<file path="src/rtl/pc_fetch_sequencer_if.sv">
// Instruction-memory request channel: hold-until-ready handshake.
// The fetch sequencer is the master; the instruction memory is the slave.
interface pc_fetch_sequencer_if #(
   parameter int WIDTH = 16
) ();
   logic             imem_req;
   logic [WIDTH-1:0] imem_addr;
   logic             imem_ready;
   logic [WIDTH-1:0] imem_rdata;

   modport master (
      output imem_req,
      output imem_addr,
      input  imem_ready,
      input  imem_rdata
   );

   modport slave (
      input  imem_req,
      input  imem_addr,
      output imem_ready,
      output imem_rdata
   );
endinterface

</file>
<file path="src/rtl/pc_fetch_sequencer.sv">
// Fetch-stage controller: owns the PC, issues instruction-memory requests,
// applies branch redirects and decode stalls, stops on HLT, and drives the
// IF/ID boundary with a one-entry skid buffer behind it.
//
// state   | meaning
// --------+---------------------------------------------------------------
// FETCH   | request at pc outstanding; completion goes to IF/ID or skid
// BUF     | skid holds one fetched instruction; no request until it drains
// SQUASH  | stale request still waiting; its data is dropped, then pc<=pend_pc
// HALT    | HLT fetched; no requests, IF/ID drains; left only by redirect/rst
module pc_fetch_sequencer #(
   parameter int               WIDTH      = 16,
   parameter logic [WIDTH-1:0] RESET_PC   = '0,
   parameter logic [3:0]       HLT_OPCODE = 4'hF
) (
   input  logic                  clk,
   input  logic                  rst,
   input  logic                  stall,
   input  logic                  redirect_valid,
   input  logic [WIDTH-1:0]      redirect_pc,
   pc_fetch_sequencer_if.master  imem,
   output logic                  if_valid,
   output logic [WIDTH-1:0]      if_pc,
   output logic [WIDTH-1:0]      if_pc_plus2,
   output logic [WIDTH-1:0]      if_instr,
   output logic                  halted
);

   typedef enum logic [1:0] {
      S_FETCH  = 2'd0,
      S_BUF    = 2'd1,
      S_SQUASH = 2'd2,
      S_HALT   = 2'd3
   } state_t;

   localparam logic [WIDTH-1:0] PC_STEP = WIDTH'(2);

   state_t           state_q, state_d;
   logic [WIDTH-1:0] pc_q, pc_d;
   logic [WIDTH-1:0] pend_pc_q, pend_pc_d;
   logic [WIDTH-1:0] bpc_q, bpc_d;
   logic [WIDTH-1:0] binstr_q, binstr_d;
   logic             if_valid_q, if_valid_d;
   logic [WIDTH-1:0] if_pc_q, if_pc_d;
   logic [WIDTH-1:0] if_pc_plus2_q, if_pc_plus2_d;
   logic [WIDTH-1:0] if_instr_q, if_instr_d;
   logic             halted_q, halted_d;

   logic             req_int;
   logic             done;
   logic             accept;
   logic             rdata_hlt;
   logic             buf_hlt;
   logic [WIDTH-1:0] redir_tgt;

   // Request is a pure decode of the state; held low while rst is asserted
   // so nothing goes out in the reset cycle. The address is pc in both
   // requesting states because pc is frozen while a squashed request waits.
   assign req_int        = (state_q == S_FETCH) || (state_q == S_SQUASH);
   assign imem.imem_req  = req_int && !rst;
   assign imem.imem_addr = pc_q;

   // Handshake decode and output-acceptance conditions.
   always_comb begin
      done      = req_int && imem.imem_ready;
      accept    = !stall || !if_valid_q;
      rdata_hlt = (imem.imem_rdata[WIDTH-1:WIDTH-4] == HLT_OPCODE);
      buf_hlt   = (binstr_q[WIDTH-1:WIDTH-4] == HLT_OPCODE);
      redir_tgt = redirect_pc & ~WIDTH'(1);
   end

   // Next-state computation for the FSM, PC, skid buffer and IF/ID register.
   always_comb begin
      state_d       = state_q;
      pc_d          = pc_q;
      pend_pc_d     = pend_pc_q;
      bpc_d         = bpc_q;
      binstr_d      = binstr_q;
      if_valid_d    = if_valid_q;
      if_pc_d       = if_pc_q;
      if_pc_plus2_d = if_pc_plus2_q;
      if_instr_d    = if_instr_q;

      if (redirect_valid) begin
         // A redirect kills IF/ID and the skid even under stall. An
         // outstanding request cannot be aborted, so it is ridden out in
         // SQUASH; a same-cycle completion is simply dropped.
         if_valid_d = 1'b0;
         if (req_int && !imem.imem_ready) begin
            pend_pc_d = redir_tgt;
            state_d   = S_SQUASH;
         end else begin
            pc_d    = redir_tgt;
            state_d = S_FETCH;
         end
      end else begin
         // Without a new load, an unstalled IF/ID empties.
         if (!stall) begin
            if_valid_d = 1'b0;
         end

         case (state_q)
            S_FETCH: begin
               if (done) begin
                  pc_d = pc_q + PC_STEP;
                  if (accept) begin
                     if_valid_d    = 1'b1;
                     if_pc_d       = pc_q;
                     if_pc_plus2_d = pc_q + PC_STEP;
                     if_instr_d    = imem.imem_rdata;
                     state_d       = rdata_hlt ? S_HALT : S_FETCH;
                  end else begin
                     // IF/ID is full and stalled: park the word. A parked
                     // HLT is resolved to HALT when the buffer drains.
                     bpc_d    = pc_q;
                     binstr_d = imem.imem_rdata;
                     state_d  = S_BUF;
                  end
               end
            end

            S_BUF: begin
               if (!stall) begin
                  if_valid_d    = 1'b1;
                  if_pc_d       = bpc_q;
                  if_pc_plus2_d = bpc_q + PC_STEP;
                  if_instr_d    = binstr_q;
                  state_d       = buf_hlt ? S_HALT : S_FETCH;
               end
            end

            S_SQUASH: begin
               if (done) begin
                  pc_d    = pend_pc_q;
                  state_d = S_FETCH;
               end
            end

            S_HALT: begin
               state_d = S_HALT;
            end

            default: begin
               state_d = S_FETCH;
            end
         endcase
      end

      halted_d = (state_d == S_HALT);
   end

   // State and output registers with synchronous active-high reset.
   always_ff @(posedge clk) begin
      if (rst) begin
         state_q       <= S_FETCH;
         pc_q          <= RESET_PC;
         pend_pc_q     <= '0;
         bpc_q         <= '0;
         binstr_q      <= '0;
         if_valid_q    <= 1'b0;
         if_pc_q       <= '0;
         if_pc_plus2_q <= '0;
         if_instr_q    <= '0;
         halted_q      <= 1'b0;
      end else begin
         state_q       <= state_d;
         pc_q          <= pc_d;
         pend_pc_q     <= pend_pc_d;
         bpc_q         <= bpc_d;
         binstr_q      <= binstr_d;
         if_valid_q    <= if_valid_d;
         if_pc_q       <= if_pc_d;
         if_pc_plus2_q <= if_pc_plus2_d;
         if_instr_q    <= if_instr_d;
         halted_q      <= halted_d;
      end
   end

   assign if_valid    = if_valid_q;
   assign if_pc       = if_pc_q;
   assign if_pc_plus2 = if_pc_plus2_q;
   assign if_instr    = if_instr_q;
   assign halted      = halted_q;

endmodule

</file>
<file path="src/flat_wrapper.sv">
// flat-port wrapper written by rule: the top's interface ports become plain ports
module pc_fetch_sequencer_flat 
#(
   parameter int               WIDTH      = 16,
   parameter logic [WIDTH-1:0] RESET_PC   = '0,
   parameter logic [3:0]       HLT_OPCODE = 4'hF
)
  (clk, rst, stall, redirect_valid, redirect_pc, if_valid, if_pc, if_pc_plus2, if_instr, halted, imem_imem_req, imem_imem_addr, imem_imem_ready, imem_imem_rdata);
  pc_fetch_sequencer_if #(.WIDTH(WIDTH)) imem_i ();
  input  logic clk;
  input  logic rst;
  input  logic stall;
  input  logic redirect_valid;
  input  logic [WIDTH-1:0] redirect_pc;
  output logic if_valid;
  output logic [WIDTH-1:0] if_pc;
  output logic [WIDTH-1:0] if_pc_plus2;
  output logic [WIDTH-1:0] if_instr;
  output logic halted;
  output wire logic [$bits(imem_i.imem_req)-1:0] imem_imem_req;
  output wire logic [$bits(imem_i.imem_addr)-1:0] imem_imem_addr;
  input wire logic [$bits(imem_i.imem_ready)-1:0] imem_imem_ready;
  input wire logic [$bits(imem_i.imem_rdata)-1:0] imem_imem_rdata;
  assign imem_imem_req = imem_i.imem_req;
  assign imem_imem_addr = imem_i.imem_addr;
  assign imem_i.imem_ready = imem_imem_ready;
  assign imem_i.imem_rdata = imem_imem_rdata;
  pc_fetch_sequencer #(.WIDTH(WIDTH), .RESET_PC(RESET_PC), .HLT_OPCODE(HLT_OPCODE)) u_core (.clk(clk), .rst(rst), .stall(stall), .redirect_valid(redirect_valid), .redirect_pc(redirect_pc), .imem(imem_i), .if_valid(if_valid), .if_pc(if_pc), .if_pc_plus2(if_pc_plus2), .if_instr(if_instr), .halted(halted));
endmodule
</file>
<file path="config.mk">
export PLATFORM = asap7
export DESIGN_NAME = pc_fetch_sequencer_flat
export DESIGN_NICKNAME = d
export VERILOG_FILES = /design/src/rtl/pc_fetch_sequencer_if.sv /design/src/rtl/pc_fetch_sequencer.sv /design/src/flat_wrapper.sv
export SDC_FILE = /design/constraint.sdc
export NUM_CORES = 1
export LEC_CHECK = 0
export ABC_AREA = 1
export BUFFER_PORTS_ARGS = -buffer_cell BUFx2_ASAP7_75t_R
export CORE_MARGIN = 1.5
export CORE_UTILIZATION = 36
export CORNER = BC
export DETAILED_ROUTE_END_ITERATION = 7
export PLACE_DENSITY = 0.53
export SYNTH_ARGS = -nofsm -noshare
export SYNTH_HDL_FRONTEND = slang
export SYNTH_SLANG_ARGS = --single-unit
</file>
<file path="constraint.sdc">
# times in ps, capacitances in fF
create_clock -name clk -period 275 [get_ports clk]
set_input_delay 68.75 -clock clk [delete_from_list [all_inputs] [get_ports clk]]
set_output_delay 68.75 -clock clk [all_outputs]
set_load 10 [all_outputs]
</file>
== Word-level counts from Yosys, hierarchy flattened ==
Index checks and enable logic that the tools add are counted.
Storage, ports and cells
  register bits after elaboration: 115
  bits of input ports: 37
  output and inout bits: 67
  logic and storage cells: 74
Cells by class
  add/subtract/negate cells: 2
  equal/unequal tests: 12
  muxes and demuxes: 31
  bitwise operators: 2
  reduce and logical (&&, ||, !) cells: 17
Operators by type and width (number)
  two-way mux 16 bit: 13
  one-hot mux 16 bit (2 select lines): 4
  adder 16 x 2 -> 16 bit, second input constant: 2
  two-way mux 2 bit: 8
  equality test 4 bit, second input constant: 2
  one-hot mux 2 bit (4 select lines): 1
  AND reduction 4 bit: 2
  equality test 2 bit, second input constant: 3
  inequality test 3 x 2 -> 1 bit, second input constant: 2
  AND reduction 5 bit: 1
  logical NOT 1 bit: 4
  two-way mux 1 bit: 4
  inequality test 2 x 1 -> 1 bit, second input constant: 2
  inequality test 2 bit, second input constant: 2
  logical AND 1 bit: 3
  nonzero test 3 bit: 1
  equality test 2 x 1 -> 1 bit, second input constant: 1
  logical NOT 2 bit: 1
  logical OR 1 bit: 2
  NOT 1 bit: 2
  one-hot mux 1 bit (2 select lines): 1
  AND reduction 2 bit: 1
  nonzero test 2 bit: 1
  OR reduction 2 bit: 1

== Depth between registers and ports, before layout ==
Gate-level depths: netlist of run 1.
  depth after elaboration: 7
  mapped depth: 9
  depth with buffers taken out: 8

== Least setup slack after synthesis of run 1 ==
No wires, ideal clock.
  kind: input port to output port
  start point: input port rst
  end point: output port imem_imem_req
  arrival time: 143.5 ps
  data required time: 206.2 ps
  setup slack: 62.7 ps
  cell stages on the path: 3
  path buffers: 2
  path through: BUFx2 BUFx2 NOR2x1
On the way
  word-level cells in the longest chain between the ends: 2
RTL lines
  start, declared: RTL line flat_wrapper.sv:11  | input logic rst;
  logical NOT 1 bit: RTL line pc_fetch_sequencer.sv:60  | assign imem.imem_req = req_int && !rst;
  logical AND 1 bit: RTL line pc_fetch_sequencer.sv:60
  end, declared: RTL line flat_wrapper.sv:20  | output wire logic [$bits(imem_i.imem_req)-1:0] imem_imem_req;
Every way passes these cells.

== Worst setup path in the final report of run 1 ==
  start point: register u_core.state_q[0]
  end point: output port imem_imem_req
On the way
  word-level cells in the longest chain between the ends: 3
  elaborated cells between the ends (all ways): 4
  those cells by class: 1 x eq/ne; 3 x reduce/logical
RTL lines
  start, declared: RTL line pc_fetch_sequencer.sv:38  | state_t state_q, state_d;
  start signal, assigned: RTL line pc_fetch_sequencer.sv:166  | state_q <= state_d;
  equality test 2 bit / logical NOT 2 bit (equally long branches): RTL line pc_fetch_sequencer.sv:59  | assign req_int = (state_q == S_FETCH) || (state_q == S_SQUASH);
  logical OR 1 bit (*): RTL line pc_fetch_sequencer.sv:59
  logical AND 1 bit (*): RTL line pc_fetch_sequencer.sv:60
Every way passes the cells marked *; elsewhere a longest branch is shown, timed or not.

==> results by group, run 1 <==
Die
  – Num ports: 104
  – Starting Density: 36.5%
  – Die width: 19.1 µm
  – Row Count: 59
  – Die Ht: approximately 19 µm
  – Die ar.: 365 µm²
  – Core box area: 255 µm²

Power
  – Pwr dens: approximately 14000 mW/mm²
  – Leakage power: 0.0587 µW
  – Comb pwr share: roughly a quarter
  – Internal Pwr Total: 968 µW
  – Sw Pwr: 470 µW
  – Peak supply drop: 3.17 mV
  – Sw Share: 32.7%
  – Seq pwr share: approximately 47%
  – Clk network pwr share: around 29%

Final layout
  – Register area: 32.4 µm²
  – Finished Cell Area: about 100 µm²
  – ANT cells: 0
  – Nets: approximately 900
  – Area delta synth->final: 11.3%
  – Final Core Density: 40.6%
  – Area of the multi-input gates: around 50 µm²
  – Share of layout cells above drive strength 1: 25.9%
  – # fillers: 1403

Global route
  – Number of global-route vias before repair: 6226
  – Aggregate global routing overflow: 0
  – Global-route wire length before repair: 3.32 mm
  – Largest net degree at the start of global routing: 64
  – GRT Overall Usage: 7.05%

Timing
  – Final setup fails: 0
  – Hold Fails Final Rpt: 0
  – Setup Skew: 4.56 ps
  – Headroom to the max-slew limit: 61.1%
  – Period Utilization, post-route: 96.4%
  – Highest achievable clock rate: approximately 3800 MHz
  – Slew Viols, Final: 0
  – RSZ-0062 raised after global routing: false
  – Shortest period the worst path allows: 265 ps
  – Slew at the pin with the worst max-slew slack: 124 ps
  – Setup TNS: 0 ps
  – Final setup margin: around 9.8 ps

CTS
  – Clk sinks: 111
  – CTS H-tree lvls: 3
  – Clk buf depth: 2
  – Clock latency at the later pin of the worst-skew pair: 52 ps
  – Cts hold-fix bufs: 0
  – Clock root buffer: BUFx4
  – CTS buffer count: 9
  – Clock slew seen by the registers of the worst setup and hold paths: approximately 26 ps
  – CTS tree: built

Hold path
  – WHS Path Cells: 2
  – HP Class: in -> reg
  – Worst Hold Launch: redirect_pc[13]
  – Worst Hold End: u_core.pend_pc_q[13]$_SDFFE_PP0P_

Synth
  – Seq cells post-synth: 111
  – Post-Syn Area per Cell: 0.117 µm²
  – Post-synthesis sequential area ratio: 34.7%
  – Synthesized area: 93.2 µm²
  – Ys Warns: 1
  – Cells after Synth: 796
  – Post-synthesis cell type count: 28

Worst setup path
  – Largest stage delay, worst path: approximately 54 ps
  – Crit-path max FO: 17
  – FF-to-FF path depth: 7
  – Crit path cell chain: INVx4 -> BUFx3 -> NOR2x1 -> BUFx2
  – Setup slack, reg-to-reg: 44 ps
  – Required time worst endpoint: approximately 210 ps
  – Buf/Inv on CP: 3
  – Reg-to-reg critical path endpoint: u_core.if_pc[11]$_SDFFE_PP0P_
  – FF-to-FF Start: u_core.state_q[1]$_SDFF_PP0_
  – Worst setup EP type: primary output
  – Critical-path top delay cell: DFFHQNx2
  – Arr. time, crit path: 196 ps
  – Critical path's top delay family: buffers and inverters
  – CP Launch Type: flip-flop
  – Critical path type: reg -> out

Place
  – Setup WS pre-CTS: 21.3 ps
  – Hpwl dp: approximately 1.6 mm
  – Area after DPL: 101 µm²
  – Port Buf Inserts: between 90 and 100
  – Routability cong.: 0.519

Routing
  – Vias post-DR: 6595
  – Final WL: ~2.1 mm
  – Number of iterations in the first detailed-routing pass: 3
  – Post-DR wirelength/cell: 2.10 µm
  – Vias/cell: 6.61
  – Initial drt markers: ~120
  – DRT antenna net count: 0
  – DRC: 0

Run status
  – Status: completed

Job
  – MaxCap Viol Count: 0
==> worst max path at each step <==
stage / start / to / slack, ps / depth (start not counted)
finish: u_core.state_q[0]$_SDFF_PP0_ / imem_imem_req / 10 / 4
global route: u_core.state_q[0]$_SDFF_PP0_ / imem_imem_req / 1 / 4
CTS: u_core.state_q[0]$_SDFF_PP0_ / imem_imem_req / 1 / 4
detailed placement: imem_imem_ready / u_core.if_pc[13]$_SDFFE_PP0P_ / 21 / 9
global placement: imem_imem_ready / u_core.if_pc[11]$_SDFFE_PP0P_ / 22 / 9
floorplan: rst / imem_imem_req / 63 / 3
==> cell usage after synthesis <==
cell type	count	area, µm²
OR3x1	1	0.0875
OAI21x1	34	3.97
BUFx3	7	0.612
INVx1	124	5.42
OA211x2	2	0.233
DFFHQNx1	111	32.4
INVx4	2	0.175
AOI211x1	2	0.350
OA21x2	53	5.41
OR2x2	2	0.175
TIELOx1	1	0.0437
XOR2x2	8	1.28
OR4x1	7	0.714
NOR3x1	1	0.160
NAND3x1	7	1.12
AOI21x1	107	12.5
NAND2x1	63	5.51
AO221x1	1	0.146
NOR2x1	43	3.76
BUFx6f	6	0.875
NAND2x2	2	0.292
INVx2	3	0.175
BUFx2	46	3.35
AND2x2	11	0.962
NOR2x2	4	0.583
AO21x1	120	10.5
AND4x1	1	0.102
AND3x1	27	2.36
==> final cells by class <==
type                            count  area share [%]
Tap cell                          118            3.32
Sequential cell                   111            31.2
Tie cell                            3           0.126
Multi-Input combinational cell    496            48.4
Clock buffer                       14            1.98
Timing Repair Buffer              124            9.23
Inverter                          129            5.56
Clock inverter                      2           0.183
==> power by group through the flow <==
stage / clock network [µW] / registers, µW / logic (µW)
global route: 440 / 678 / 362
detailed placement: 0 / 699 / 349
global placement: 0 / 699 / 349
CTS: 423 / 675 / 349
floorplan: 0 / 691 / 298
finish: 417 / 675 / 346
==> cell families after synthesis <==
logic type	share of synthesized area [%]
AO/OA/AOI/OAI	35.5
buffers and inverters	11.4
AND/OR/NAND/NOR	17.0
flip-flops	34.7
XOR/XNOR	1.38
other	0.0469
==> layer usage <==
metal,wire [µm],GRT usage [%]
M3,938,13.2
M7,0,0
M2,971,17.6
M5,56,1.57
M6,0,0
M4,127,2.09
==> state kept, by name (all words and copies together) (netlist names) <==
name	cells
u_core.if_pc_plus2	15
u_core.state_q	2
u_core.binstr_q	16
u_core.if_instr	16
u_core.halted	1
u_core.bpc_q	15
u_core.pend_pc_q	15
u_core.if_pc	15
u_core.imem.imem_addr	15
u_core.if_valid	1
==> cell usage in the layout (no fill, tap or decap), types with 27 or more instances in the layout <==
cell and instances:
AND3x1 27, AO21x1 120, AOI21x1 107, BUFx2 101, DFFHQNx1 110, INVx1 124
NAND2x1 63, NOR2x1 43, OA21x2 53, OAI21x1 34
==> stage by stage <==
| step | hold WS (ps) | power, µW | cells |
|---|---|---|---|
| after global routing | 25.1 | 1480 | 997 |
| after global placement | 35.6 | 1050 | 979 |
| after CTS | 27.3 | 1450 | 995 |
| after detailed placement | 35.9 | 1050 | 979 |
| after floorplan | 34.8 | 988 | 798 |
| final | 28.6 | 1440 | 997 |
==> worst reg2reg max path: cells and delay by family, from the launching register on <==
family / cells / stage delay [ps]
AO/OA/AOI/OAI: 2 / 50
buffers and inverters: 2 / 68
AND/OR/NAND/NOR: 3 / 54
flip-flops: 1 / 48
==> repair_timing <==
item,in CTS,in global routing
setup endpoints to repair,0,1
gates resized for setup,0,1
setup buffers,0,2
Note: power is estimated with default switching activity, not from simulation.
==> inputs of run 2 (changes only) <==
ABC_AREA = default   (was 1)
==> run 2 against run 1 <==
First-iteration DRC count rose by 44%. Core utilization up 1.1 points. Sequential power about the same. Cell area is 6.5% lower.
==> results by group, run 2 <==
Run status
  – Status: completed

Routing
  – DRC: 0 (unchanged)
  – Number of iterations in the first detailed-routing pass: 4 (+1)
  – Initial drt markers: 166 (+44%)
  – Vias post-DR: 6285 (-4.7%)
  – Post-DR wirelength/cell: 2.38 µm (+14%)
  – DRT antenna net count: 0 (unchanged)
  – Final WL: 2.04 mm (-2.6%)
  – Vias/cell: 7.35 (+11%)

Synth
  – Adder-Cell Fraction of Synth Area: 0% (unchanged)
  – Largest family of logic cells by synthesized area: compound AO/OA/AOI/OAI gates
  – Yosys top cell area share: 37.8% (+3.0 points)
  – Post-synthesis cell type count: 33 (+18%)
  – Commonest register cell after synthesis: DFFHQNx1
  – Top cells by count, synth: DFFHQNx1, INVx1, OA211x2
  – Cells after Synth: 664 (-17%)
  – Ys Warns: 1 (unchanged)
  – Ys async rst share: 0% (unchanged)
  – Post-synth top area cell: DFFHQNx1
  – Post-synthesis compound-gate area fraction: 31.6% (-3.9 points)
  – Post-synthesis simple-gate area fraction: 17.4% (+0.38 points)
  – Post-synthesis sequential area ratio: 37.8% (+3.0 points)
  – Post-Syn Area per Cell: 0.129 µm² (+10%)
  – Synthesized area: 85.7 µm² (-8.0%)
  – Dominant cells by area after synthesis: DFFHQNx1, OA211x2, AOI211x1, NAND2x1, INVx1
  – Most frequent cell after synthesis: DFFHQNx1
  – XOR/XNOR share of the synthesized area: 3.18% (+1.8 points)
  – Seq cells post-synth: 111 (unchanged)

Timing
  – Setup Skew: 3.90 ps (-0.655 ps)
  – Period Utilization, post-route: 86.3% (-10 points)
  – Hold Fails Final Rpt: 0 (unchanged)
  – Headroom to the max-slew limit: 56.5% (-4.6 points)
  – Slew at the pin with the worst max-slew slack: 139 ps (+14.8 ps)
  – Shortest period the worst path allows: 237 ps (-27.8 ps)
  – Highest achievable clock rate: 4210 MHz (+12%)
  – RSZ-0062 raised after global routing: false
  – Slew Viols, Final: 0 (unchanged)
  – Final setup margin: 37.7 ps (+27.8 ps)
  – Setup TNS: 0 ps (unchanged)
  – Final hold slack: 27.6 ps (-0.995 ps)
  – Final setup fails: 0 (unchanged)

CTS
  – Cts hold-fix bufs: 0 (unchanged)
  – Post-CTS setup buffers: 0 (unchanged)
  – Clock slew seen by the registers of the worst setup and hold paths: 25 ps (about the same)
  – CTS resizes: 0 (unchanged)
  – CTS tree: built
  – Clock root buffer: BUFx4
  – Clock latency at the later pin of the worst-skew pair: 51 ps (about the same)
  – Clk sinks: 111 (unchanged)
  – Clk buf depth: 2 (unchanged)
  – CTS H-tree lvls: 3 (unchanged)
  – CTS buffer count: 9 (unchanged)

Power
  – Clk network pwr share: 33.4% (+4.4 points)
  – Sw Share: 30.1% (-2.6 points)
  – Peak supply drop: 3.39 mV (+7.1%)
  – Sw Pwr: 456 µW (-3.0%)
  – Seq pwr share: 44.5% (-2.4 points)
  – Leakage power: 0.0580 µW (-1.3%)
  – Pwr dens: 15600 mW/mm² (+13%)
  – Internal Pwr Total: 1060 µW (+9.5%)
  – Comb pwr share: 22.1% (-2.0 points)

Worst setup path
  – Required time worst endpoint: 206 ps (about the same)
  – Critical path type: reg -> out
  – Setup slack, reg-to-reg: 43 ps (about the same)
  – Worst setup EP type: primary output
  – CP Launch Type: flip-flop
  – Arr. time, crit path: 169 ps (-28 ps)
  – Crit-path max FO: 8 (-9)
  – FF-to-FF path depth: 5 (-2)

Hold path
  – WHS Path Cells: 2 (unchanged)
  – HP Class: in -> reg

Die
  – Starting Density: 36.8% (+0.35 points)
  – Num ports: 104 (unchanged)
  – Die Ht: 18.4 µm (-3.5%)
  – Die ar.: 340 µm² (-6.8%)
  – Row Count: 56 (-5.1%)
  – Die width: 18.4 µm (-3.5%)
  – Core box area: 233 µm² (-8.9%)

Place
  – Area after DPL: 94.1 µm² (-7.2%)
  – Hpwl dp: 1.49 mm (-5.3%)
  – Routability cong.: 0.534 (+2.8%)
  – Port Buf Inserts: 99 (unchanged)
  – Setup WS pre-CTS: 26.1 ps (+4.81 ps)
  – Placed cells: 839 (-14%)

Global route
  – Number of global-route vias before repair: 5761 (-7.5%)
  – GRT Overall Usage: 7.22% (+0.17 points)
  – Global-route wire length before repair: 3.19 mm (-3.9%)
  – Largest net degree at the start of global routing: 57 (-11%)
  – Aggregate global routing overflow: 0 (unchanged)

Final layout
  – Most common cell after layout, fill and taps aside: DFFHQNx1
  – Area delta synth->final: 13.2%
  – Finished Cell Area: 97.0 µm² (-6.5%)
  – Nets: 775 (-15%)
  – Share of layout cells above drive strength 1: 38.8% (+13 points)
  – Non-filler cells, final: 855 (-14%)
  – Most frequent cells in the layout: DFFHQNx1, BUFx2, INVx1
  – ANT cells: 0 (unchanged)

Job
  – MaxCap Viol Count: 0 (unchanged)
[run 2: cell types whose count changed after synthesis, sizes merged, moves of 8 or more]
cell | previous run | this run
AO21 | 120 | 37
OR3 | 1 | 24
AOI211 | 2 | 36
AOI21 | 107 | 7
NOR2 | 47 | 7
OA211 | 2 | 82
XNOR2 | 0 | 10
OAI21 | 34 | 10
AO22 | 0 | 16
OA21 | 53 | 21
AND3 | 27 | 19
INV | 129 | 89
[run 2: path summary, 6_finish.rpt]
kind / end / start
min reg2reg: u_core.if_instr[4]$_SDFFE_PP0P_ / u_core.if_instr[4]$_SDFFE_PP0P_
max: imem_imem_addr[10] / u_core.imem.imem_addr[10]$_SDFFE_PP0P_
min: u_core.pend_pc_q[1]$_SDFFE_PP0P_ / redirect_pc[1]
max reg2reg: u_core.if_pc_plus2[15]$_SDFFE_PP0P_ / u_core.bpc_q[1]$_SDFFE_PP0P_
[run 2: cell families (layout without fill, tap and decap cells)]
| kind of cell | count (synthesis) | after routing |
|---|---|---|
| AO/OA/AOI/OAI | 222 | 222 |
| AND/OR/NAND/NOR | 163 | 163 |
| buffers and inverters | 150 | 227 |
| flip-flops | 111 | 111 |
| XOR/XNOR | 17 | 17 |
| other | 1 | 3 |
[run 2: final cells by class]
| cell class | instances | area, µm² |
|---|---|---|
| Timing Repair Buffer | 122 | 9.64 |
| Clock inverter | 2 | 0.190 |
| Tie cell | 3 | 0.131 |
| Clock buffer | 14 | 2.78 |
| Tap cell | 112 | 3.27 |
| Inverter | 89 | 3.91 |
| Sequential cell | 111 | 32.4 |
| Multi-Input combinational cell | 402 | 44.7 |
| Fill cell | 1219 | 136 |
[run 2: critical path, stage by stage, from the launching register on]
cell	delay, ps
DFFHQNx1	58
INVx1	27
BUFx2	32
[run 2: per-stage QoR]
step                util (%)  total power (µW)
finish                  41.7              1520
global route            41.7              1550
CTS                     41.7              1520
detailed placement      40.4              1040
global placement        40.4              1030
floorplan                  -               967
[run 2: metal layers]
layer / wire length [µm] / global-route usage [%]
M7: 0 / 0
M3: 911 / 13.2
M2: 903 / 18.1
M5: 66 / 2.04
M6: 0 / 0
M4: 157 / 2.06
[run 2: power groups by stage]
| stage | Clock [µW] | Combinational, µW | Sequential (µW) |
|---|---|---|---|
| after floorplan | 0 | 274 | 693 |
| after CTS | 511 | 338 | 675 |
| after global placement | 0 | 336 | 699 |
| final | 507 | 335 | 675 |
| after detailed placement | 0 | 337 | 699 |
| after global routing | 528 | 349 | 677 |
==> inputs of run 3 (changes only) <==
CTS_BUF_LIST = BUFx8_ASAP7_75t_R   (was default)
==> run 3 against run 2 <==
Critical path depth did not move. Count of clock-buffer cells in the layout down 4. Via count up 0.30%. Register-to-register slack improved by 3 ps. Setup slack gained 8.3 ps. Sequential power about the same. Power down 6.3%. Global-route usage barely moved. Cell area shrank 0.71%. Hold slack better by 8.4 ps. Sequential cell count stayed put. Combinational power barely moved. Largest cell class unchanged. Largest power group unchanged.
==> results by group, run 3 (synthesis results as in run 2) <==
Timing
  – Shortest period the worst path allows: 229 ps (-8.31 ps)
  – Slew Viols, Final: 0 (unchanged)
  – Setup TNS: 0 ps (unchanged)
  – Period Utilization, post-route: 83.3% (-3.0 points)
  – Slew at the pin with the worst max-slew slack: 142 ps (+2.83 ps)
  – Hold Fails Final Rpt: 0 (unchanged)
  – Headroom to the max-slew limit: 55.6% (-0.88 points)
  – Setup Skew: 3.52 ps (-0.386 ps)
  – Highest achievable clock rate: 4370 MHz (+3.6%)
  – RSZ-0062 raised after global routing: false
  – Final setup fails: 0 (unchanged)
  – Final hold slack: 35.9 ps (+8.36 ps)
  – Final setup margin: 46.0 ps (+8.31 ps)

Power
  – Leakage power: 0.0572 µW (-1.4%)
  – Overall Power: 1420 µW (-6.3%)
  – Peak supply drop: 3.57 mV (+5.3%)
  – Pwr dens: 14700 mW/mm² (-5.7%)

Final layout
  – Final Core Density: 41.4% (-0.29 points)
  – Share of layout cells above drive strength 1: 38.8% (unchanged)
  – ANT cells: 0 (unchanged)
  – Most common cell after layout, fill and taps aside: DFFHQNx1
  – Most frequent cells in the layout: DFFHQNx1, BUFx2, INVx1
  – Nets: 775 (unchanged)
  – Area delta synth->final: 12.4%

Routing
  – M2 Wirelength: 927 µm (+2.7%)
  – Initial drt markers: 184 (+11%)
  – DRC: 0 (unchanged)
  – Post-DR wirelength/cell: 2.39 µm (+0.44%)
  – Number of iterations in the first detailed-routing pass: 3 (-1)
  – Vias post-DR: 6304 (+0.30%)
  – DRT antenna net count: 0 (unchanged)
  – M4 Wirelength: 142 µm (-9.6%)
  – Final WL: 2.05 mm (+0.44%)
  – M3 WL: 911 µm (unchanged)
  – Vias/cell: 7.37 (+0.30%)

Hold path
  – HP Class: in -> reg

Worst setup path
  – Arr. time, crit path: 160 ps (-8 ps)
  – Required time worst endpoint: 206 ps (about the same)
  – Critical path type: reg -> out
  – Crit-path max FO: 8 (unchanged)
  – Worst setup EP type: primary output
  – CP Launch Type: flip-flop

CTS
  – Clk sinks: 111 (unchanged)
  – CTS H-tree lvls: 3 (unchanged)
  – Cts hold-fix bufs: 0 (unchanged)
  – CTS resizes: 0 (unchanged)
  – CTS buffer count: 9 (unchanged)
  – Clock slew seen by the registers of the worst setup and hold paths: 17 ps (-8 ps)
  – Clock latency at the later pin of the worst-skew pair: 44 ps (-7 ps)
  – Clk buf depth: 2 (unchanged)
  – Clock root buffer: BUFx8
  – CTS tree: built
  – Post-CTS setup buffers: 0 (unchanged)

Die
  – Die ar.: 340 µm² (unchanged)
  – Die width: 18.4 µm (unchanged)
  – Starting Density: 36.8% (unchanged)
  – Die Ht: 18.4 µm (unchanged)
  – Core box area: 233 µm² (unchanged)
  – Row Count: 56 (unchanged)
  – Num ports: 104 (unchanged)

Global route
  – GRT Overall Usage: 7.22% (about the same)
  – Number of global-route vias before repair: 5776 (+0.26%)
  – Global-route wire length before repair: 3.20 mm (+0.13%)
  – Aggregate global routing overflow: 0 (unchanged)
  – Largest net degree at the start of global routing: 57 (unchanged)

Place
  – Port Buf Inserts: 99 (unchanged)
  – Setup WS pre-CTS: 26.1 ps (unchanged)
  – Hpwl dp: 1.49 mm (unchanged)
  – Routability cong.: 0.534 (unchanged)

Run status
  – Status: completed

Job
  – MaxCap Viol Count: 0 (unchanged)
-- run 3: cell types whose count changed in the layout (fill, tap and decap cells not counted), sizes merged --
cell / before / now
BUF: 136 / 132
INV: 91 / 95
-- run 3: worst paths after layout --
check	cells after the start	startpoint	slack [ps]	to
setup / recovery	2	u_core.imem.imem_addr[10]$_SDFFE_PP0P_	46	imem_imem_addr[10]
hold / removal	2	redirect_pc[3]	36	u_core.pend_pc_q[3]$_SDFFE_PP0P_
setup reg to reg	5	u_core.bpc_q[1]$_SDFFE_PP0P_	46	u_core.if_pc_plus2[15]$_SDFFE_PP0P_
hold reg to reg	1	u_core.if_instr[4]$_SDFFE_PP0P_	40	u_core.if_instr[4]$_SDFFE_PP0P_
-- run 3: per-stage QoR --
stage	cell area (µm²)	std cells
2_1_floorplan	85.8	666
3_3_place_gp	94.1	839
3_5_place_dp	94.1	839
4_1_cts	96.3	855
5_1_grt	96.3	855
6_report	96.3	855
-- run 3: layout make-up --
cell class | instances | area (µm²)
multi-input combinational | 402 | 44.7
sequential | 111 | 32.4
clock inverter | 6 | 0.539
tie | 3 | 0.131
timing repair buffer | 122 | 9.64
fill | 1222 | 136
tap | 112 | 3.27
clock buffer | 10 | 1.75
inverter | 89 | 3.91
-- run 3: critical path, cell delays in order (launching register included) --
cell	delay [ps]
DFFHQNx1	56
INVx1	27
BUFx2	32
-- run 3: routing by layer --
metal / vias up / GRT usage [%] / share of wire, %
M7: - / 0 / 0
M6: 0 / 0 / 0
M5: 0 / 2.14 / 3.2
M4: 70 / 1.96 / 6.9
M3: 300 / 13.2 / 45
M2: 3465 / 18.1 / 45
M1: 2469 / - / -
-- run 3: power breakdown --
part | total [µW] | switching (µW) | internal [µW]
clock network | 407 | 228 | 179
registers | 678 | 26.1 | 652
logic | 335 | 209 | 126
